[src/rtl/mm2s_pkg.sv]
// Shared state encoding, status codes and AXI constants for the MM2S read engine.
package mm2s_pkg;

    typedef enum logic [2:0] {
        S_IDLE,
        S_CHECK,
        S_ADDR,
        S_DATA,
        S_STATUS
    } state_t;

    localparam logic [1:0] STS_OK  = 2'd0;
    localparam logic [1:0] STS_INT = 2'd1;
    localparam logic [1:0] STS_SLV = 2'd2;
    localparam logic [1:0] STS_DEC = 2'd3;

    localparam logic [1:0] BURST_INCR  = 2'b01;
    localparam logic [1:0] RESP_OKAY   = 2'b00;
    localparam logic [1:0] RESP_EXOKAY = 2'b01;
    localparam logic [1:0] RESP_SLVERR = 2'b10;
    localparam logic [1:0] RESP_DECERR = 2'b11;

    localparam int BOUNDARY_4K = 4096;

    function automatic logic [1:0] resp_to_sts(input logic [1:0] resp);
        case (resp)
            RESP_SLVERR: return STS_SLV;
            RESP_DECERR: return STS_DEC;
            RESP_OKAY, RESP_EXOKAY: return STS_OK;
            default: return STS_OK;
        endcase
    endfunction

endpackage

[src/rtl/mm2s_burst_calc.sv]
// Beat count of the next read burst: the smallest of remaining beats,
// MAX_BURST and the beats left before the next 4 KB page boundary.
module mm2s_burst_calc
    import mm2s_pkg::*;
#(
    parameter int DATA_WIDTH = 32,
    parameter int LEN_WIDTH  = 26,
    parameter int MAX_BURST  = 16
) (
    input  logic [11:0]          page_offset,
    input  logic [LEN_WIDTH-1:0] beats_left,
    output logic [8:0]           beats
);

    localparam int LOG_BPB = $clog2(DATA_WIDTH / 8);

    logic [12:0] to_boundary;

    always_comb begin
        to_boundary = (13'(BOUNDARY_4K) - {1'b0, page_offset}) >> LOG_BPB;
        beats = 9'(MAX_BURST);
        if (32'(beats_left) < 32'(beats)) beats = 9'(beats_left);
        if (32'(to_boundary) < 32'(beats)) beats = 9'(to_boundary);
    end

endmodule

[src/rtl/mm2s_read_engine.sv]
// MM2S read engine: splits one command into AXI4 INCR read bursts and
// repacks the returned R beats onto an AXI4-Stream master with TKEEP/TLAST.
module mm2s_read_engine
    import mm2s_pkg::*;
#(
    parameter int ADDR_WIDTH = 32,
    parameter int DATA_WIDTH = 32,
    parameter int ID_WIDTH   = 8,
    parameter int LEN_WIDTH  = 26,
    parameter int MAX_BURST  = 16,
    parameter int ARID_VAL   = 0
) (
    input  logic                    aclk,
    input  logic                    areset,
    input  logic                    cmd_valid,
    output logic                    cmd_ready,
    input  logic [ADDR_WIDTH-1:0]   cmd_addr,
    input  logic [LEN_WIDTH-1:0]    cmd_len,
    output logic                    sts_valid,
    input  logic                    sts_ready,
    output logic [1:0]              sts_err,
    output logic                    m_axi_arvalid,
    input  logic                    m_axi_arready,
    output logic [ADDR_WIDTH-1:0]   m_axi_araddr,
    output logic [7:0]              m_axi_arlen,
    output logic [2:0]              m_axi_arsize,
    output logic [1:0]              m_axi_arburst,
    output logic [ID_WIDTH-1:0]     m_axi_arid,
    input  logic                    m_axi_rvalid,
    output logic                    m_axi_rready,
    input  logic [DATA_WIDTH-1:0]   m_axi_rdata,
    input  logic [1:0]              m_axi_rresp,
    input  logic                    m_axi_rlast,
    input  logic [ID_WIDTH-1:0]     m_axi_rid,
    output logic                    m_axis_tvalid,
    input  logic                    m_axis_tready,
    output logic [DATA_WIDTH-1:0]   m_axis_tdata,
    output logic [DATA_WIDTH/8-1:0] m_axis_tkeep,
    output logic                    m_axis_tlast
);

    localparam int BPB     = DATA_WIDTH / 8;
    localparam int LOG_BPB = $clog2(BPB);
    localparam logic [ADDR_WIDTH-1:0] ALIGN_MASK = ADDR_WIDTH'(BPB - 1);
    localparam logic [LEN_WIDTH-1:0]  REM_MASK   = LEN_WIDTH'(BPB - 1);

    state_t                 state_q, state_d;
    logic [ADDR_WIDTH-1:0]  addr_q;
    logic [LEN_WIDTH-1:0]   len_q;
    logic [LEN_WIDTH-1:0]   beats_left_q;
    logic [1:0]             err_q;
    logic                   cmd_ready_q;
    logic [8:0]             burst_beats;

    logic                   tvalid_p1;
    logic [DATA_WIDTH-1:0]  tdata_p1;
    logic [BPB-1:0]         tkeep_p1;
    logic                   tlast_p1;

    logic cmd_fire, ar_fire, r_fire, sts_fire, bad_cmd, last_beat;
    logic [BPB-1:0] keep_final;

    // Only one burst is ever outstanding, so RID carries no information.
    logic unused_rid;
    assign unused_rid = ^m_axi_rid;

    function automatic logic [LEN_WIDTH-1:0] ceil_beats(input logic [LEN_WIDTH-1:0] len);
        logic [LEN_WIDTH:0] sum;
        sum = {1'b0, len} + (LEN_WIDTH + 1)'(BPB - 1);
        return LEN_WIDTH'(sum >> LOG_BPB);
    endfunction

    function automatic logic [BPB-1:0] final_keep(input logic [LEN_WIDTH-1:0] len);
        logic [LEN_WIDTH-1:0] rem;
        logic [BPB-1:0]       keep;
        rem = len & REM_MASK;
        for (int i = 0; i < BPB; i++)
            keep[i] = (rem == '0) || (LEN_WIDTH'(i) < rem);
        return keep;
    endfunction

    mm2s_burst_calc #(
        .DATA_WIDTH (DATA_WIDTH),
        .LEN_WIDTH  (LEN_WIDTH),
        .MAX_BURST  (MAX_BURST)
    ) u_burst_calc (
        .page_offset (addr_q[11:0]),
        .beats_left  (beats_left_q),
        .beats       (burst_beats)
    );

    assign cmd_fire   = cmd_valid && cmd_ready_q;
    assign ar_fire    = m_axi_arvalid && m_axi_arready;
    assign r_fire     = m_axi_rvalid && m_axi_rready;
    assign sts_fire   = sts_valid && sts_ready;
    assign bad_cmd    = (len_q == '0) || ((addr_q & ALIGN_MASK) != '0);
    assign last_beat  = m_axi_rlast && (beats_left_q == '0);
    assign keep_final = final_keep(len_q);

    always_comb begin
        state_d       = state_q;
        m_axi_arvalid = 1'b0;
        m_axi_rready  = 1'b0;
        sts_valid     = 1'b0;
        case (state_q)
            S_IDLE:   if (cmd_fire) state_d = S_CHECK;
            S_CHECK:  state_d = bad_cmd ? S_STATUS : S_ADDR;
            S_ADDR: begin
                m_axi_arvalid = 1'b1;
                if (m_axi_arready) state_d = S_DATA;
            end
            S_DATA: begin
                m_axi_rready = !tvalid_p1 || m_axis_tready;
                if (m_axi_rvalid && m_axi_rready && m_axi_rlast)
                    state_d = (beats_left_q == '0) ? S_STATUS : S_ADDR;
            end
            S_STATUS: begin
                // Status waits until the final stream beat has left the output register.
                sts_valid = !tvalid_p1;
                if (sts_valid && sts_ready) state_d = S_IDLE;
            end
            default:  state_d = S_IDLE;
        endcase
    end

    always_ff @(posedge aclk) begin
        if (areset) begin
            state_q      <= S_IDLE;
            cmd_ready_q  <= 1'b0;
            addr_q       <= '0;
            len_q        <= '0;
            beats_left_q <= '0;
            err_q        <= STS_OK;
        end else begin
            state_q     <= state_d;
            cmd_ready_q <= (state_d == S_IDLE);
            if (cmd_fire) begin
                addr_q <= cmd_addr;
                len_q  <= cmd_len;
                err_q  <= STS_OK;
            end
            if (state_q == S_CHECK) begin
                if (bad_cmd) err_q <= STS_INT;
                else         beats_left_q <= ceil_beats(len_q);
            end
            if (ar_fire) begin
                beats_left_q <= beats_left_q - LEN_WIDTH'(burst_beats);
                addr_q       <= addr_q + (ADDR_WIDTH'(burst_beats) << LOG_BPB);
            end
            // First error response wins; later ones are dropped.
            if (r_fire && err_q == STS_OK) err_q <= resp_to_sts(m_axi_rresp);
            if (sts_fire) err_q <= err_q;
        end
    end

    // Stage p1: stream output register, refilled in the same cycle it drains.
    always_ff @(posedge aclk) begin
        if (areset) begin
            tvalid_p1 <= 1'b0;
            tdata_p1  <= '0;
            tkeep_p1  <= '0;
            tlast_p1  <= 1'b0;
        end else if (r_fire) begin
            tvalid_p1 <= 1'b1;
            tdata_p1  <= m_axi_rdata;
            tkeep_p1  <= last_beat ? keep_final : '1;
            tlast_p1  <= last_beat;
        end else if (m_axis_tready) begin
            tvalid_p1 <= 1'b0;
        end
    end

    assign cmd_ready     = cmd_ready_q;
    assign sts_err       = err_q;
    assign m_axi_araddr  = m_axi_arvalid ? addr_q : '0;
    assign m_axi_arlen   = m_axi_arvalid ? 8'(burst_beats - 9'd1) : '0;
    assign m_axi_arsize  = m_axi_arvalid ? 3'(LOG_BPB) : '0;
    assign m_axi_arburst = m_axi_arvalid ? BURST_INCR : '0;
    assign m_axi_arid    = m_axi_arvalid ? ID_WIDTH'(ARID_VAL) : '0;
    assign m_axis_tvalid = tvalid_p1;
    assign m_axis_tdata  = tdata_p1;
    assign m_axis_tkeep  = tkeep_p1;
    assign m_axis_tlast  = tlast_p1;

endmodule
[config.mk]
export PLATFORM = ihp-sg13g2
export DESIGN_NAME = mm2s_read_engine
export DESIGN_NICKNAME = d
export VERILOG_FILES = /design/src/rtl/mm2s_pkg.sv /design/src/rtl/mm2s_burst_calc.sv /design/src/rtl/mm2s_read_engine.sv
export SDC_FILE = /design/constraint.sdc
export NUM_CORES = 1
export LEC_CHECK = 0
export BUFFER_PORTS_ARGS = -buffer_cell sg13g2_buf_2
export CAP_MARGIN = 20
export CORE_MARGIN = 24
export CORE_UTILIZATION = 50
export CTS_BUF_LIST = sg13g2_buf_4
export DETAILED_ROUTE_END_ITERATION = 16
export GPL_TIMING_DRIVEN = 0
export PLACE_DENSITY = 0.76
export SLEW_MARGIN = 0
export SYNTH_ARGS = -nofsm -noshare
export SYNTH_HDL_FRONTEND = slang
export SYNTH_SLANG_ARGS = --single-unit
export TNS_END_PERCENT = 20
[constraint.sdc]
create_clock -name aclk -period 5.2 [get_ports aclk]
set_clock_uncertainty 0.15 [all_clocks]
set_input_delay 0.78 -clock aclk [delete_from_list [all_inputs] [get_ports aclk]]
set_output_delay 0.78 -clock aclk [all_outputs]
set_load 0.005 [all_outputs]
# [Yosys cells after proc, flatten, opt, wreduce, memory -nomap -nowiden]
# Index checks and enable logic that the tools add are counted.
[word_totals] register_bits=128 inputBits=108 out_inout_bits=97 word_cells=87
[op_classes] addsub=5 n_lt_le_gt_ge=6 eq_ne=8 n_mux=29 n_reduce_logical=29
[ops] op="32-bit two-way mux" n=3
[ops] op="26-bit zero test" n=3
[ops] op="26-bit two-way mux" n=3
[ops] op="32-bit by 11-bit adder with 32-bit output" n=1
[ops] op="32-bit nonzero test" n=1
[ops] op="26-bit by 2-bit adder with 27-bit output, second input constant" n=1
[ops] op="26-bit by 5-bit < comparator with 1-bit output, second input constant" n=1
[ops] op="26-bit by 9-bit subtractor with 26-bit output" n=1
[ops] op="3-bit two-way mux" n=6
[ops] op="9-bit two-way mux" n=2
[ops] op="3-bit case mux with 5 select lines" n=1
[ops] op="13-bit by 12-bit subtractor with 13-bit output, first input constant" n=1
[ops] op="11-bit by 9-bit < comparator with 1-bit output" n=1
[ops] op="2-bit two-way mux" n=5
[ops] op="1-bit logical AND" n=9
[ops] op="8-bit two-way mux" n=1
[ops] op="8-bit by 1-bit subtractor with 8-bit output, second input constant" n=1
[ops] op="3-bit by 2-bit equality test with 1-bit output, second input constant" n=2
[ops] op="3-bit zero test" n=2
[ops] op="1-bit logical OR" n=6
[ops] op="1-bit two-way mux" n=6
[ops] op="2-bit case mux with 3 select lines" n=1
[ops] op="2-bit nonzero test" n=3
[ops] op="2-bit equality test, second input constant" n=2
[ops] op="other kinds (11)" n=14

# [Logic depth before layout (Yosys ltp)]
[depth] ltp_word=7 ltp_mapped=16 ltp_nobuf=10

# [Modules after synthesis]
# A second synthesis with hierarchy kept.
[hier_totals] hier_cells=1085 hier_area_um2=15274.9
[modules_own_cells] module="mm2s_read_engine" instances=1 cells_each=1024 area_per_inst_um2=14656.3 seq_area_each_um2=6270.6
[modules_own_cells] module="mm2s_burst_calc" instances=1 cells_each=61 area_per_inst_um2=618.7 seq_area_each_um2=0.0

# [Worst setup path before layout]
# Ideal clock, no wire load.
[synth_timing] path_kind="flip-flop to output port" from="register addr_q[1]" to="output port m_axi_arlen[5]" t_arrival_ns=2.060 required_time_ns=4.270 slack_ns=2.210 stages_incl_launch_ff=15 n_path_buf=6 cell_sequence="dfrbpq_1 buf_16 or4_1 buf_1 nor3_2 nor3_2 or4_1 buf_4 a21oi_2 buf_1 o21ai_1 buf_1 nand2b_1 nor4_1 buf_1"
[synth_between] elab_chain_cells=5
[synth_lines] item="start, declared" line_no="mm2s_read_engine.sv:48" text="logic [ADDR_WIDTH-1:0] addr_q;"
[synth_lines] item="start signal, assigned" line_no="mm2s_read_engine.sv:138" text="addr_q <= cmd_addr;"
[synth_lines] item="start signal, assigned" line_no="mm2s_read_engine.sv:148" text="addr_q <= addr_q + (ADDR_WIDTH'(burst_beats) << LOG_BPB);"
[synth_lines] item="13-bit by 12-bit subtractor with 13-bit output *" line_no="mm2s_burst_calc.sv:20" text="to_boundary = (13'(BOUNDARY_4K) - {1'b0, page_offset}) >> LOG_BPB;"
[synth_lines] item="11-bit by 9-bit < comparator with 1-bit output" line_no="mm2s_burst_calc.sv:23" text="if (32'(to_boundary) < 32'(beats)) beats = 9'(to_boundary);"
[synth_lines] item="9-bit two-way mux *" line_no="mm2s_burst_calc.sv:23"
[synth_lines] item="8-bit by 1-bit subtractor with 8-bit output *" line_no="mm2s_read_engine.sv:176" text="assign m_axi_arlen = m_axi_arvalid ? 8'(burst_beats - 9'd1) : '0;"
[synth_lines] item="8-bit two-way mux *" line_no="mm2s_read_engine.sv:176"
[synth_lines] item="end, declared" line_no="mm2s_read_engine.sv:25" text="output logic [7:0] m_axi_arlen,"
# Every way passes the cells marked *; elsewhere a longest branch is shown, timed or not.

# [Final worst setup path]
[layout_timing] from="register addr_q[2]" to="output port m_axi_arlen[6]"
# Same word-level chain as after synthesis.

==> impl_metrics.py <==
metrics = {
    "grt": {
        "grt_max_degree": 17,
        "track_usage_pct": 11.3,
        "grt_overflow": 0,
        "grt_pass1_wl_um": 66200,
        "grt_pass1_vias": 9423,
        "antenna_found_initial": 0,
    },
    "placement": {
        "port_buffers": 183,
        "pre_cts_ws_ps": 1630,
        "place_area_mm2": 0.0188,
        "gp_congestion": 0.558,
        "hpwl_um": 35500,
    },
    "critical_path": {
        "slowest_delay_ps": 280,
        "worstSetupStartpointType": "flip-flop",
        "cp-end-kind": "output port",
        "cp.required_ps": 4270,
        "criticalPathCategory": "flip-flop to output port",
        "path_max_fanout": 8,
        "crit_slowest_cell": "nor4_1",
        "crit_top_cell": "buf_1",
        "crit_arrival_ps": 3120,
        "worstPathCellList": "buf_4 -> buf_4 -> buf_1 -> nand2_1 -> o21ai_1 -> a221oi_1 -> or4_1 -> buf_4 -> a21oi_2 -> buf_1 -> buf_1 -> o21ai_1 -> buf_1 -> nand2b_1 -> nor4_1 -> buf_1 -> buf_2",
    },
    "yosys": {
        "avgSynthCellArea_um2": 13.8,
        "synth_top_area_share_pct": 40.0,
        "synthXorXnorAreaFrac_pct": 3.61,
        "ys_ff_latch": 128,
        "synth-main-ff-cell": "dfrbpq_1",
        "synth_area_mm2": 0.0157,
        "synth_cell_type_count": 37,
        "synthMuxAreaShare_pct": 0.822,
        "postSynthCellCount": 1138,
        "yosysTopAreaCell": "dfrbpq_1",
        "yosysSeqAreaShare_pct": 40.0,
        "synth_compound_area_share_pct": 17.6,
        "synthSimpleGateAreaFrac_pct": 30.2,
        "ys_warn_count": 1,
        "synth_area_leaders": "dfrbpq_1, nand2_1, a21oi_1, buf_1, o21ai_1",
        "synth_comb_area_leader": "simple AND/OR/NAND/NOR gates",
    },
    "detailed_routing": {
        "drc": 0,
        "ant_nets": 0,
        "initialDrtViolationCount": 615,
        "drt_pre_antenna_iters": 4,
        "avgViaCountPerCell": 6.06,
        "wl_per_cell_um": 28.0,
        "drt_wl_total_um": 44100,
        "vias": 9553,
    },
    "power_and_ir_drop": {
        "p_per_area_mw_per_mm2": 152,
        "peakVddDrop_mv": 2.95,
        "p_leak_nw": 766,
    },
    "clock_network": {
        "clk_latency_ps": 400,
        "cts_tree": "done",
        "hold_buffers": 0,
        "clockRootBuffer": "buf_4",
        "clk_pin_slew_worst_paths_ps": 40,
        "numCtsBuffers": 49,
        "clockBufferDepth": 3,
        "postCtsSetupBuffers": 0,
        "clock_sinks": 128,
        "cts_resized": 0,
        "htree_num_levels": 5,
    },
    "layout": {
        "synthToLayoutAreaGrowth_pct": 24.7,
        "ff_latch_area_mm2": 0.00627,
        "n_antenna_cell": 0,
        "final_cell_mix": "buf_2, nand2_1, buf_1, a21oi_1",
        "final_common_cell": "buf_2",
        "fillers": 1737,
        "nNetsFinal": 1687,
        "layout-drive-gt1-share_pct": 16.9,
        "final_area_mm2": 0.0196,
        "final_util_pct": 63.7,
        "multi_input_area_mm2": 0.00818,
    },
    "sta": {
        "worst_hold_slack_ps": 149,
        "layout_setup_ws_ps": 1150,
        "fin_tns_setup_ps": 0,
        "fmax_mhz": 247,
        "finalCriticalPeriod_ps": 4050,
        "setup_viol_count_final": 0,
        "fanout_violations": 1,
        "final-hold-violation-count": 0,
        "max_slew_margin_pct": 82.8,
        "rsz0062_at_grt": "no",
        "worstMarginPinSlew_ps": 432,
        "drv_slew": 0,
        "finalCritPeriodShare_pct": 77.8,
    },
    "die": {
        "ios": 205,
        "core-area_mm2": 0.0307,
        "fp.dieArea_mm2": 0.0507,
        "initial_core_util_pct": 51.0,
        "rows": 46,
        "tap_cells": 0,
        "die_y_um": 225,
        "die_w_um": 225,
    },
    "status": {
        "violations": "max-fanout violations",
        "status": "finished with violations",
    },
    "worst_hold_path": {
        "hold_path_class": "flip-flop to flip-flop",
    },
    "job": {
        "drv_cap": 0,
    },
}
-- report_power, final --
group,internal [mW],switching [mW]
clock network,0.343,0.282
logic,0.310,0.566
registers,1.43,0.0420
total,2.09,0.890
-- registers in the layout (all words and copies together), names as in the netlist --
name	flops
m_axis_tdata	32
len_q	26
m_axis_tvalid	1
m_axis_tkeep	4
state_q	3
sts_err	2
beats_left_q	26
m_axis_tlast	1
addr_q	32
cmd_ready	1
-- metal layers --
layer	GRT usage (%)	wire length (um)	share of wire, %
Metal4	0.688	2610	5.9
Metal5	0	84	0.19
Metal2	28.0	22200	50
Metal3	17.7	19200	43
-- per-stage QoR --
stage,std cells,total power [mW]
after global placement,1458,2.28
after CTS,1576,2.96
final,1577,2.98
after global routing,1577,3.11
after floorplan,1275,2.05
after detailed placement,1527,2.34
-- cells by family (layout without fill, tap and decap cells) --
group,Yosys count,count (layout)
flops,128,128
buf+inv,159,461
other cells,2,139
xor+xnor,39,39
compound gates,272,272
simple gates,531,531
mux,7,7
-- synthesized netlist by cell type, types with 8 or more instances --
master,count
or4_1,11
xor2_1,10
and2_1,49
xnor2_1,29
nand3b_1,10
nor4_1,31
nand4_1,9
buf_1,107
a221oi_1,36
a22oi_1,20
o21ai_1,63
and3_1,16
and4_1,13
a21o_1,9
buf_2,10
nor2_1,75
nand2b_1,16
buf_4,8
nor2b_1,9
dfrbpq_1,128
or2_1,12
a21oi_1,140
nor3_1,39
nand3_1,43
nand2_1,185
inv_1,33
-- critical path, delay by kind of cell, from the launching register on --
kind	cells	cell delay (ps)
flops	1	180
compound gates	4	620
buf+inv	9	1110
simple gates	4	810
-- layout make-up --
type                       instances  area share (%)
buffer                           126            5.26
clock buffer                      49            3.64
inverter                          33           0.919
multi-input combinational        849            41.9
sequential                       128            32.1
tie                              139            5.16
timing repair buffer             253            11.1
-- final timing paths --
kind | startpoint | end | slack, ps | depth (start not counted)
setup / recovery | addr_q[2]$_SDFFE_PP0P_ | m_axi_arlen[6] | 1150 | 17
hold / removal | m_axis_tdata[31]$_SDFFE_PP0P_ | m_axis_tdata[31]$_SDFFE_PP0P_ | 150 | 2
setup reg to reg | addr_q[2]$_SDFFE_PP0P_ | addr_q[8]$_SDFFE_PP0P_ | 2120 | 18
hold reg to reg | m_axis_tdata[31]$_SDFFE_PP0P_ | m_axis_tdata[31]$_SDFFE_PP0P_ | 150 | 2
Note: power is estimated with default switching activity, not from simulation.
